`src/rtl/id_ex_stage_pkg.sv`:
```
// rtl/id_ex_stage_pkg.sv - shared pipeline widths, control-word layout and edge-action helper
package id_ex_stage_pkg;

  localparam int NBITS = 32;
  localparam int RBITS = 5;
  localparam int CBITS = 21;

  // Control-word bit positions, MSB first
  localparam int REG_WRITE_BIT  = 20;
  localparam int ALU_SOURCE_BIT = 19;
  localparam int MEM_WRITE_BIT  = 18;
  localparam int ALU_OP_LSB     = 15;
  localparam int DATA_TO_REG_LSB = 13;
  localparam int MEM_READ_BIT   = 12;
  localparam int BEQ_BIT        = 11;
  localparam int BNE_BIT        = 10;
  localparam int JUMP_BIT       = 9;
  localparam int REG_DST_LSB    = 7;
  localparam int SELECT_ADDR_LSB = 5;
  localparam int SIZE_CONTROL_LSB = 0;

  typedef enum logic [1:0] {
    OP_LOAD,
    OP_HOLD,
    OP_BUBBLE,
    OP_RESET
  } edge_op_e;

  function automatic edge_op_e next_op(input logic reset, input logic enable,
                                       input logic flush, input logic stall);
    if (reset)
      return OP_RESET;
    else if (!enable)
      return OP_HOLD;
    else if (flush || stall)
      return OP_BUBBLE;
    else
      return OP_LOAD;
  endfunction

endpackage

```
`src/rtl/id_ex_stage_if.sv`:
```
// rtl/id_ex_stage_if.sv - ID-side inputs and EX-side registered outputs of the ID/EX stage
interface id_ex_stage_if
  import id_ex_stage_pkg::*;
  #(parameter int NB = NBITS, parameter int RB = RBITS, parameter int CB = CBITS);

  logic          i_enable;
  logic          i_flush;
  logic [CB-1:0] i_ctrl;
  logic [NB-1:0] i_pc4;
  logic [NB-1:0] i_rs_data;
  logic [NB-1:0] i_rt_data;
  logic [NB-1:0] i_imm;
  logic [RB-1:0] i_rs;
  logic [RB-1:0] i_rt;
  logic [RB-1:0] i_rd;
  logic [4:0]    i_shamt;

  logic [CB-1:0] o_ctrl;
  logic [NB-1:0] o_pc4;
  logic [NB-1:0] o_rs_data;
  logic [NB-1:0] o_rt_data;
  logic [NB-1:0] o_imm;
  logic [RB-1:0] o_rs;
  logic [RB-1:0] o_rt;
  logic [RB-1:0] o_rd;
  logic [4:0]    o_shamt;
  logic          o_valid;
  logic          o_stall;

  modport master (
    output i_enable, i_flush, i_ctrl, i_pc4, i_rs_data, i_rt_data, i_imm,
           i_rs, i_rt, i_rd, i_shamt,
    input  o_ctrl, o_pc4, o_rs_data, o_rt_data, o_imm, o_rs, o_rt, o_rd,
           o_shamt, o_valid, o_stall
  );

  modport slave (
    input  i_enable, i_flush, i_ctrl, i_pc4, i_rs_data, i_rt_data, i_imm,
           i_rs, i_rt, i_rd, i_shamt,
    output o_ctrl, o_pc4, o_rs_data, o_rt_data, o_imm, o_rs, o_rt, o_rd,
           o_shamt, o_valid, o_stall
  );

endinterface

```
`src/rtl/id_ex_stage_hazard_detect.sv`:
```
// rtl/id_ex_stage_hazard_detect.sv - load-use hazard between the load in EX and the ID sources
module hazard_detect
  import id_ex_stage_pkg::*;
(
  input  logic             ex_valid,
  input  logic             ex_mem_read,
  input  logic [RBITS-1:0] ex_rt,
  input  logic [RBITS-1:0] id_rs,
  input  logic [RBITS-1:0] id_rt,
  output logic             stall
);

  // Register 0 is hardwired to zero, so a load targeting it never creates a dependency
  assign stall = ex_valid && ex_mem_read && (ex_rt != '0) &&
                 ((ex_rt == id_rs) || (ex_rt == id_rt));

endmodule

```
`src/rtl/id_ex_stage.sv`:
```
// rtl/id_ex_stage.sv - ID/EX pipeline register bank with flush, freeze and load-use bubble
module id_ex_stage
  import id_ex_stage_pkg::*;
(
  input  logic          i_clk,
  input  logic          i_reset,
  id_ex_stage_if.slave  bus
);

  logic stall;

  hazard_detect u_hazard (
    .ex_valid    (bus.o_valid),
    .ex_mem_read (bus.o_ctrl[MEM_READ_BIT]),
    .ex_rt       (bus.o_rt),
    .id_rs       (bus.i_rs),
    .id_rt       (bus.i_rt),
    .stall       (stall)
  );

  assign bus.o_stall = stall;

  // A bubble clears o_valid, so the hazard drops the next cycle and a stall lasts one cycle
  always_ff @(posedge i_clk) begin
    case (next_op(i_reset, bus.i_enable, bus.i_flush, stall))
      OP_LOAD: begin
        bus.o_ctrl    <= bus.i_ctrl;
        bus.o_pc4     <= bus.i_pc4;
        bus.o_rs_data <= bus.i_rs_data;
        bus.o_rt_data <= bus.i_rt_data;
        bus.o_imm     <= bus.i_imm;
        bus.o_rs      <= bus.i_rs;
        bus.o_rt      <= bus.i_rt;
        bus.o_rd      <= bus.i_rd;
        bus.o_shamt   <= bus.i_shamt;
        bus.o_valid   <= 1'b1;
      end
      OP_HOLD: begin
      end
      default: begin
        bus.o_ctrl    <= '0;
        bus.o_pc4     <= '0;
        bus.o_rs_data <= '0;
        bus.o_rt_data <= '0;
        bus.o_imm     <= '0;
        bus.o_rs      <= '0;
        bus.o_rt      <= '0;
        bus.o_rd      <= '0;
        bus.o_shamt   <= '0;
        bus.o_valid   <= 1'b0;
      end
    endcase
  end

endmodule

```
`src/flat_wrapper.sv`:
```
// flat-port wrapper written by rule: the top's interface ports become plain ports
module id_ex_stage_flat import id_ex_stage_pkg::*;
  (i_clk, i_reset, bus_i_enable, bus_i_flush, bus_i_ctrl, bus_i_pc4, bus_i_rs_data, bus_i_rt_data, bus_i_imm, bus_i_rs, bus_i_rt, bus_i_rd, bus_i_shamt, bus_o_ctrl, bus_o_pc4, bus_o_rs_data, bus_o_rt_data, bus_o_imm, bus_o_rs, bus_o_rt, bus_o_rd, bus_o_shamt, bus_o_valid, bus_o_stall);
  id_ex_stage_if bus_i ();
  input  logic i_clk;
  input  logic i_reset;
  input wire logic [$bits(bus_i.i_enable)-1:0] bus_i_enable;
  input wire logic [$bits(bus_i.i_flush)-1:0] bus_i_flush;
  input wire logic [$bits(bus_i.i_ctrl)-1:0] bus_i_ctrl;
  input wire logic [$bits(bus_i.i_pc4)-1:0] bus_i_pc4;
  input wire logic [$bits(bus_i.i_rs_data)-1:0] bus_i_rs_data;
  input wire logic [$bits(bus_i.i_rt_data)-1:0] bus_i_rt_data;
  input wire logic [$bits(bus_i.i_imm)-1:0] bus_i_imm;
  input wire logic [$bits(bus_i.i_rs)-1:0] bus_i_rs;
  input wire logic [$bits(bus_i.i_rt)-1:0] bus_i_rt;
  input wire logic [$bits(bus_i.i_rd)-1:0] bus_i_rd;
  input wire logic [$bits(bus_i.i_shamt)-1:0] bus_i_shamt;
  output wire logic [$bits(bus_i.o_ctrl)-1:0] bus_o_ctrl;
  output wire logic [$bits(bus_i.o_pc4)-1:0] bus_o_pc4;
  output wire logic [$bits(bus_i.o_rs_data)-1:0] bus_o_rs_data;
  output wire logic [$bits(bus_i.o_rt_data)-1:0] bus_o_rt_data;
  output wire logic [$bits(bus_i.o_imm)-1:0] bus_o_imm;
  output wire logic [$bits(bus_i.o_rs)-1:0] bus_o_rs;
  output wire logic [$bits(bus_i.o_rt)-1:0] bus_o_rt;
  output wire logic [$bits(bus_i.o_rd)-1:0] bus_o_rd;
  output wire logic [$bits(bus_i.o_shamt)-1:0] bus_o_shamt;
  output wire logic [$bits(bus_i.o_valid)-1:0] bus_o_valid;
  output wire logic [$bits(bus_i.o_stall)-1:0] bus_o_stall;
  assign bus_i.i_enable = bus_i_enable;
  assign bus_i.i_flush = bus_i_flush;
  assign bus_i.i_ctrl = bus_i_ctrl;
  assign bus_i.i_pc4 = bus_i_pc4;
  assign bus_i.i_rs_data = bus_i_rs_data;
  assign bus_i.i_rt_data = bus_i_rt_data;
  assign bus_i.i_imm = bus_i_imm;
  assign bus_i.i_rs = bus_i_rs;
  assign bus_i.i_rt = bus_i_rt;
  assign bus_i.i_rd = bus_i_rd;
  assign bus_i.i_shamt = bus_i_shamt;
  assign bus_o_ctrl = bus_i.o_ctrl;
  assign bus_o_pc4 = bus_i.o_pc4;
  assign bus_o_rs_data = bus_i.o_rs_data;
  assign bus_o_rt_data = bus_i.o_rt_data;
  assign bus_o_imm = bus_i.o_imm;
  assign bus_o_rs = bus_i.o_rs;
  assign bus_o_rt = bus_i.o_rt;
  assign bus_o_rd = bus_i.o_rd;
  assign bus_o_shamt = bus_i.o_shamt;
  assign bus_o_valid = bus_i.o_valid;
  assign bus_o_stall = bus_i.o_stall;
  id_ex_stage u_core (.i_clk(i_clk), .i_reset(i_reset), .bus(bus_i));
endmodule
```
`config.mk`:
```
export PLATFORM = asap7
export DESIGN_NAME = id_ex_stage_flat
export DESIGN_NICKNAME = d
export VERILOG_FILES = /design/src/rtl/id_ex_stage_pkg.sv /design/src/rtl/id_ex_stage_if.sv /design/src/rtl/id_ex_stage_hazard_detect.sv /design/src/rtl/id_ex_stage.sv /design/src/flat_wrapper.sv
export SDC_FILE = /design/constraint.sdc
export NUM_CORES = 1
export LEC_CHECK = 0
export ABC_AREA = 1
export BUFFER_PORTS_ARGS = -buffer_cell BUFx2_ASAP7_75t_R
export CORE_ASPECT_RATIO = 1.2
export CORE_MARGIN = 1
export CORE_UTILIZATION = 40
export CORNER = WC
export DETAILED_ROUTE_END_ITERATION = 10
export PLACE_DENSITY = 0.69
export SYNTH_ARGS = -nofsm -noshare
export SYNTH_HDL_FRONTEND = slang
export SYNTH_HIERARCHICAL = 1
export SYNTH_MINIMUM_KEEP_SIZE = 0
export SYNTH_SLANG_ARGS = --single-unit
```
`constraint.sdc`:
```
# times in ps, capacitances in fF
create_clock -name i_clk -period 430 [get_ports i_clk]
set_clock_uncertainty 5 [all_clocks]
set_input_delay 64.5 -clock i_clk [delete_from_list [all_inputs] [get_ports i_clk]]
set_output_delay 64.5 -clock i_clk [all_outputs]
set_load 1 [all_outputs]
```
-- Word-level counts from Yosys, hierarchy flattened
Cells that the tools add are included.
W data, S select, Z words.
- input port bits: 173
- logic and storage cells: 33
- register bits: 170
- equality and inequality tests: 3
- reductions and logical operators: 7
- muxes and demuxes: 13
- operator list (cell ; number):
    $pmux W32 S2 ; 4
    $pmux W21 S2 ; 1
    $pmux W5 S2 ; 4
    $eq A5 B5 Y1 ; 2
    $mux W2 ; 3
    $reduce_bool A5 Y1 ; 1
    $logic_and A1 B1 Y1 ; 3
    $eq A2 B1 Y1 const B ; 1
    $logic_not A2 Y1 ; 1
    $logic_or A1 B1 Y1 ; 2
    $pmux W1 S2 ; 1

-- Depth between registers and ports, before layout
Gate-level depths: netlist of the first run.
- depth in word-level cells: 9
- gate-level depth with buffers: 10
- depth with buffers taken out: 8

-- Cells and area by module
The synthesis of the first run kept the hierarchy.
- modules (own cells, without submodules) (module ; area each (µm²) ; sequential area each (µm²) ; times used ; cells an instance):
    id_ex_stage ; 103.037 ; 49.572 ; 1 ; 890
    hazard_detect ; 2.814 ; 0.000 ; 1 ; 21

-- Worst setup path after synthesis of the first run
No wires, ideal clock.
- path kind: register -> register
- start: register, netlist name u_core/bus.o_rt[4]
- end: register, netlist name u_core/bus.o_imm[0]
- path slack: 10.7 ps
- required time: 395.0 ps
- library setup time: 30.0 ps
- clock period less this slack: 419.3 ps
- data arrival time: 384.3 ps
- stages on the path, launching flop included: 11
- path through: DFFHQNx1 INVx1 XOR2x1 NOR2x1 NAND3x1 AOI21x1 NOR2x1 NAND2x2 BUFx6f BUFx6f OAI21x1
- longest elaborated chain between the ends: 9
- elaborated cells on any way between the ends: 13
- those cells by class: eq/ne (3); mux (4); reduce/logical (6)
- ends and longest elaborated chain (what ; RTL line ; RTL):
    $eq A5 B5 Y1 / $reduce_bool A5 Y1 (equally long branches) ; id_ex_stage_hazard_detect.sv:15, id_ex_stage_hazard_detect.sv:14 ;
    $logic_or A1 B1 Y1 / $logic_and A1 B1 Y1 (equally long branches) ; id_ex_stage_hazard_detect.sv:15, id_ex_stage_hazard_detect.sv:14 ;
    $logic_and A1 B1 Y1 * ; id_ex_stage_hazard_detect.sv:14 ; assign stall = ex_valid && ex_mem_read && (ex_rt != '0) &&
    via bus_o_stall ; flat_wrapper.sv:28 ; output wire logic [$bits(bus_i.o_stall)-1:0] bus_o_stall;
    $logic_or A1 B1 Y1 * ; id_ex_stage_pkg.sv:35 ; else if (flush || stall)
    $mux W2 * ; id_ex_stage_pkg.sv:35 ;
    $mux W2 * ; id_ex_stage_pkg.sv:33 ; else if (!enable)
    $mux W2 * ; id_ex_stage_pkg.sv:31 ; if (reset)
    $eq A2 B1 Y1 / $logic_not A2 Y1 (equally long branches) ; id_ex_stage.sv:25 ; case (next_op(i_reset, bus.i_enable, bus.i_flush, stall))
    $pmux W32 S2 ; id_ex_stage.sv:25 ;
The timed path passes the listed nets; every way through them passes the cells marked *.
A chain may end at the register's enable or synchronous reset.

-- Worst setup path in the final report of the first run
- start: register, netlist name u_core/bus.o_rt[4]
- end: register, netlist name u_core/bus.o_pc4[25]
- longest elaborated chain between the ends: 9
- elaborated cells on any way between the ends: 13
- those cells by class: eq/ne (3); mux (4); reduce/logical (6)
- ends and longest elaborated chain (what ; RTL line):
    $eq A5 B5 Y1 / $reduce_bool A5 Y1 (equally long branches) ; id_ex_stage_hazard_detect.sv:15, id_ex_stage_hazard_detect.sv:14
    $logic_or A1 B1 Y1 / $logic_and A1 B1 Y1 (equally long branches) ; id_ex_stage_hazard_detect.sv:15, id_ex_stage_hazard_detect.sv:14
    $logic_and A1 B1 Y1 * ; id_ex_stage_hazard_detect.sv:14
    $logic_or A1 B1 Y1 * ; id_ex_stage_pkg.sv:35
    $mux W2 * ; id_ex_stage_pkg.sv:35
    $mux W2 * ; id_ex_stage_pkg.sv:33
    $mux W2 * ; id_ex_stage_pkg.sv:31
    $eq A2 B1 Y1 / $logic_not A2 Y1 (equally long branches) ; id_ex_stage.sv:25
    $pmux W32 S2 ; id_ex_stage.sv:25
Every way passes the cells marked *; elsewhere a longest branch is shown, timed or not.

==> results of run 1 <==
[logic make-up after synthesis]
kind of cell | after synthesis | share of synthesized area, %
compound gates | 171 | 18.84
xor+xnor | 10 | 1.556
buf+inv | 376 | 17.31
flops | 170 | 46.83
simple gates | 184 | 15.45
[worst max-delay path: cells and delay by family, from the launching register on]
family / cells / cell delay [ps]
buffers and inverters: 5 / 164
AND/OR/NAND/NOR: 3 / 108
flip-flops: 1 / 81
AO/OA/AOI/OAI: 3 / 66
[worst max-delay path by stage]
stage                                           to  slack [ps]  cells past startpoint
after global placement    u_core/bus.o_rs_data[16]         0.3                      9
after CTS                              bus_o_stall         -27                      6
after global routing          u_core/bus.o_ctrl[1]         -41                     11
after detailed placement  u_core/bus.o_rs_data[19]          -4                      9
after floorplan                u_core/bus.o_imm[0]          11                     10
final                         u_core/bus.o_pc4[25]         -26                     11
[layer usage]
layer | up-vias | wire length (µm) | GRT usage, %
M1 | 3952 | - | -
M2 | 4705 | 1053 | 20.75
M3 | 625 | 1314 | 19.04
M4 | 146 | 385 | 6.140
M5 | 0 | 133 | 3.267
M6 | 0 | 0 | 0
M7 | - | 0 | 0
[sequential cells by signal, indices dropped and copies added (netlist names)]
name / cells
u_core/bus.o_ctrl: 21
u_core/bus.o_imm: 32
u_core/bus.o_shamt: 5
u_core/bus.o_rt_data: 32
u_core/bus.o_rt: 5
u_core/bus.o_rs: 5
u_core/bus.o_pc4: 32
u_core/bus.o_rs_data: 32
u_core/bus.o_valid: 1
u_core/bus.o_rd: 5
[stage by stage]
step,TNS [ps],cells,area [µm²],hold WS [ps]
3_5_place_dp,-82.44,1376,133.9,93.77
5_1_grt,-5037,1761,168.1,3.426
4_1_cts,-1308,1699,162.8,-39.28
6_report,-2286,1761,168.1,7.334
2_1_floorplan,0,911,105.9,66.27
3_3_place_gp,0,1376,133.9,93.15
[synthesized netlist by cell type (all sizes together)]
cell type | count | area (µm²)
AND2 | 1 | 0.08748
AOI21 | 1 | 0.1166
BUF | 36 | 3.455
DFFHQN | 170 | 49.57
INV | 340 | 14.87
NAND2 | 172 | 15.10
NAND3 | 2 | 0.3208
NOR2 | 7 | 0.6707
OAI21 | 170 | 19.83
OR2 | 1 | 0.08748
OR3 | 1 | 0.08748
XNOR2 | 2 | 0.3208
XOR2 | 8 | 1.327
[timing repair]
action                                 4_1_cts  5_1_grt
setup buffers                                4        3
pin swaps                                    4        3
cloned                                       3        5
gates resized for setup                     31       17
endpoints found under the hold margin      169       27
hold buffers                               284       54
setup endpoints to repair                  112      171
[cell type report]
cell class | instances | share of cell area, %
flip-flops and latches | 170 | 29.49
clock inverters | 3 | 0.1821
well taps | 130 | 2.255
repair buffers | 722 | 32.76
multi-input cells | 367 | 22.78
inverters | 340 | 8.881
clock buffers | 29 | 3.651
[power groups by stage]
stage / clock network, W / registers [W] / logic, W
final: 0.000377 / 0.000391 / 0.000154
after global routing: 0.000391 / 0.000392 / 0.000161
after CTS: 0.000381 / 0.000391 / 0.000143
after detailed placement: 0 / 0.000404 / 0.000106
after global placement: 0 / 0.000404 / 0.000106
after floorplan: 0 / 0.000403 / 0.0000619
==> impl_metrics.env, run 1 <==
export IMPL_hp_class="in -> reg"
export IMPL_final_setup_worst_slack_ps=-26.49
export IMPL_numCtsBuffers=17
export IMPL_max_slew_worst_pin_slew_ps=139.2
export IMPL_slowest_delay_ps=81
export IMPL_slew_viol_final=0
export IMPL_finalHoldViolations=0
export IMPL_synth_cell_type_count=18
export IMPL_layout_drive_gt1_share_pct=47.33
export IMPL_cpMaxStageDelayCell="DFFHQNx1"
export IMPL_final_period_utilization_pct=106.2
export IMPL_portBuffers=343
export IMPL_ys_seq_elements=170
export IMPL_p_per_area_mw_per_mm2=5483
export IMPL_layout_common_cells="BUFx2, INVx1, NAND2x1"
export IMPL_fmax_mhz=2191
export IMPL_initial_core_util_pct=40.76
export IMPL_drc=0
export IMPL_multi_input_area_um2=38.30
export IMPL_syn_area_per_cell_um2=0.1162
export IMPL_path_max_fanout=18
export IMPL_p_comb_share_pct=16.7
export IMPL_reg2regPathDepth=11
export IMPL_seq_power_share_pct=42.5
export IMPL_seq_area_um2=49.57
export IMPL_dieArea_um2=334.0
export IMPL_syn_nets=1084
export IMPL_final_antenna_net_count=0
export IMPL_ys_seq_area_share_pct=46.83
export IMPL_slew_headroom_pct=56.49
export IMPL_clkLatencyLatePin_ps=123
export IMPL_status="finished with violations"
export IMPL_areaGrowthSynthToFinish_pct=58.81
export IMPL_violations="negative setup slack"
export IMPL_power_leakage_nw=2316
export IMPL_rows=65
export IMPL_grt_pass1_wl_um=4329
export IMPL_cts_tree="done"
export IMPL_h_tree_depth=4
export IMPL_hold_end="u_core/bus.o_rt[4]"
export IMPL_synth_cells=911
export IMPL_dr_total_vias=9428
export IMPL_overflow=0
export IMPL_startpoint="u_core/bus.o_rt[4]"
export IMPL_drt_wl_total_um=2887
export IMPL_p_sw_share_pct=23.35
export IMPL_end_kind="flop"
export IMPL_path_cells="INVx2, BUFx6f, OR3x1, OAI21x1, AOI21x1, BUFx2, NOR2x2, NAND2x2, BUFx6f, BUFx12f, OAI21x1"
export IMPL_viasPerCell=5.354
export IMPL_rsz0062_at_grt="yes"
export IMPL_cp_start_kind="flop"
export IMPL_root_buffer="BUFx4"
export IMPL_hpwl_um=1888
export IMPL_peakVddDrop_uv=2746
export IMPL_fin_nets=1791
export IMPL_detail_route_wl_per_cell_um=1.639
export IMPL_grt_pass1_vias=9181
export IMPL_die_x_um=16.85
export IMPL_first_pass_iters=3
export IMPL_p_sw_w=0.0002152
export IMPL_cts_buffer_depth=2
export IMPL_path_clk_slew_ps=24
export IMPL_setup_viol=155
export IMPL_grt_max_degree=44
export IMPL_gp_congestion=0.5666
export IMPL_r2r_start="u_core/bus.o_rt[4]"
export IMPL_pre_cts_slack_ps=-3.623
export IMPL_fp_coreArea_um2=259.7
export IMPL_p_int_w=0.0007041
export IMPL_r2r_setup_slack_ps=-26
export IMPL_num_fill_cells=1211
export IMPL_ios=344
export IMPL_hold_start="i_reset"
export IMPL_die_h_um=19.82
export IMPL_antennaDiodeCount=0
export IMPL_yosysWarnings=34
export IMPL_fin_util_pct=64.74
export IMPL_critPathRequiredTime_ps=524
export IMPL_synth_area_um2=105.9
export IMPL_r2r_end="u_core/bus.o_pc4[25]"
export IMPL_min_period_ps=456.5
export IMPL_clkPwrFrac_pct=40.9
export IMPL_drt_first_iter_violations=67
export IMPL_arrival_ps=551
export IMPL_total_power_w=0.0009217
export IMPL_cap_viol_max_count=0
export IMPL_min_path_cells=4
export IMPL_mostFrequentLayoutCell="BUFx2"
export IMPL_grtUsageTotal_pct=10.01
export IMPL_cts_sinks=170
export IMPL_crit_type="reg -> reg"
Note: power is estimated with default switching activity, not from simulation.
==> run 2: changes to the inputs <==
==> constraint.sdc (replaced) <==
# times in ps, capacitances in fF
create_clock -name i_clk -period 500 [get_ports i_clk]
set_clock_uncertainty 5 [all_clocks]
set_input_delay 75 -clock i_clk [delete_from_list [all_inputs] [get_ports i_clk]]
set_output_delay 75 -clock i_clk [all_outputs]
set_load 1 [all_outputs]
==> impl_metrics.env, run 2 (same netlist as run 1, synthesis figures left out) <==
export IMPL_status="finished clean"
export IMPL_grt_max_degree=34
export IMPL_dp_cells=1370
export IMPL_clkPwrFrac_pct=40.4
export IMPL_root_buffer="BUFx4"
export IMPL_cap_viol_max_count=0
export IMPL_p_sw_w=0.0001892
export IMPL_slew_viol_final=0
export IMPL_grtUsageTotal_pct=9.941
export IMPL_ios=344
export IMPL_areaGrowthSynthToFinish_pct=55.45
export IMPL_grt_pass1_wl_um=4301
export IMPL_hp_class="in -> reg"
export IMPL_h_tree_depth=4
export IMPL_rsz0062_at_grt="no"
export IMPL_seq_power_share_pct=43.1
export IMPL_fp_coreArea_um2=259.7
export IMPL_cp_start_kind="flop"
export IMPL_antennaDiodeCount=0
export IMPL_drt_m2_wl_um=1040
export IMPL_max_slew_worst_pin_slew_ps=209.7
export IMPL_dieArea_um2=334.0
export IMPL_viasPerCell=5.366
export IMPL_p_per_area_mw_per_mm2=4747
export IMPL_num_fill_cells=1199
export IMPL_crit_type="reg -> out"
export IMPL_grt_pass1_vias=9181
export IMPL_cts_setup_buffers=0
export IMPL_finalHoldViolations=0
export IMPL_cp_num_buf_inv=2
export IMPL_p_sw_share_pct=24.22
export IMPL_route_m3_wl_um=1314
export IMPL_crit_family="flip-flops"
export IMPL_fmax_mhz=2101
export IMPL_setup_tns_final_ps=0
export IMPL_mostFrequentLayoutCell="BUFx2"
export IMPL_slew_headroom_pct=34.48
export IMPL_path_cells="INVx2, XOR2x1, NOR2x1, NAND3x1, AOI21x1, BUFx2"
export IMPL_die_h_um=19.82
export IMPL_final_period_utilization_pct=95.21
export IMPL_setup_viol=0
export IMPL_numCtsBuffers=17
export IMPL_gp_congestion=0.5793
export IMPL_first_pass_iters=2
export IMPL_layout_common_cells="BUFx2, INVx1, NAND2x1"
export IMPL_layout_cells_non_filler=1739
export IMPL_initial_core_util_pct=40.76
export IMPL_power_leakage_nw=2227
export IMPL_p_int_w=0.0005897
export IMPL_peakVddDrop_uv=3024
export IMPL_post_dp_cell_area_um2=133.7
export IMPL_final_antenna_net_count=0
export IMPL_clkLatencyLatePin_ps=127
export IMPL_min_period_ps=476.1
export IMPL_portBuffers=343
export IMPL_cts_tree="done"
export IMPL_rows=65
export IMPL_critPathRequiredTime_ps=420
export IMPL_multi_input_area_um2=37.95
export IMPL_drt_first_iter_violations=85
export IMPL_p_comb_share_pct=16.5
export IMPL_cpMaxStageDelayCell="DFFHQNx1"
export IMPL_drc=0
export IMPL_end_kind="output pin"
export IMPL_fin_nets=1769
export IMPL_cts_sinks=170
export IMPL_drt_wl_total_um=2866
export IMPL_wl_m4_um=385
export IMPL_seq_area_um2=49.57
export IMPL_cts_buffer_depth=2
export IMPL_overflow=0
export IMPL_fin_area_um2=164.6
export IMPL_dr_total_vias=9331
export IMPL_detail_route_wl_per_cell_um=1.648
export IMPL_die_x_um=16.85
export IMPL_path_clk_slew_ps=25
export IMPL_slowest_delay_ps=82
export IMPL_layout_drive_gt1_share_pct=46.61
export IMPL_hpwl_um=1906
export IMPL_path_max_fanout=5
export IMPL_arrival_ps=396
==> run 2: cell types whose count changed in the layout (fill, tap and decap cells not counted), sizes merged <==
cell	delta
BUF	-23
INV	+3
NAND2	-2
==> run 2: timing repair <==
action,4_1_cts,5_1_grt
setup endpoints to repair,1,1
hold buffers,282,55
resized for setup,1,4
gates cloned,0,0
hold endpoints to repair,169,28
==> run 2: worst reg2reg max path, stage delays in order, from the launching register on <==
cell and delay [ps]:
DFFHQNx1 81, INVx2 30, XOR2x2 48, NOR2x1 22, NAND3x1 19, AOI21x1 24, NOR2x1 26, NAND2x2 64
BUFx5 88, OAI21x1 31
==> run 2: final cells by class <==
class / instances / area share (%)
Sequential cell: 170 / 30.13
Tap cell: 130 / 2.304
Inverter: 340 / 9.082
Timing Repair Buffer: 702 / 31.62
Clock inverter: 6 / 0.4076
Clock buffer: 26 / 3.394
Multi-Input combinational cell: 365 / 23.06
==> run 2: worst paths after layout <==
| kind | startpoint | to | slack (ps) | depth (start not counted) |
|---|---|---|---|---|
| worst min register to register | u_core/bus.o_imm[29] | u_core/bus.o_imm[29] | 94 | 3 |
| worst max register to register | u_core/bus.o_rt[0] | u_core/bus.o_rs_data[13] | 47 | 9 |
| worst min-delay path | bus_i_rt[1] | u_core/bus.o_rt[1] | 7 | 4 |
| worst max-delay path | u_core/bus.o_rt[4] | bus_o_stall | 24 | 6 |
==> run 2: metrics by stage <==
step	setup WS (ps)	util [%]	total power (W)	hold WS (ps)
2_1_floorplan	80.71	-	0.0004002	76.77
3_3_place_gp	46.85	51.47	0.0004385	93.70
3_5_place_dp	35.05	51.47	0.0004390	93.81
4_1_cts	7.913	61.80	0.0007779	-30.61
5_1_grt	1.899	63.37	0.0008001	0.1714
6_report	23.95	63.37	0.0007811	7.451
==> run 2: power by group through the flow <==
| stage | clock, W | sequential (W) | combinational, W |
|---|---|---|---|
| 4_1_cts | 0.000320 | 0.000336 | 0.000121 |
| 6_report | 0.000316 | 0.000337 | 0.000129 |
| 3_3_place_gp | 0 | 0.000347 | 0.0000914 |
| 2_1_floorplan | 0 | 0.000347 | 0.0000534 |
| 3_5_place_dp | 0 | 0.000347 | 0.0000918 |
| 5_1_grt | 0.000328 | 0.000337 | 0.000135 |
==> run 2: routing by layer <==
layer / track usage (%) / vias to the layer above
M1: - / 3907
M5: 2.804 / 2
M2: 20.50 / 4654
M3: 19.03 / 619
M6: 0 / 2
M7: 0 / -
M4: 6.494 / 147
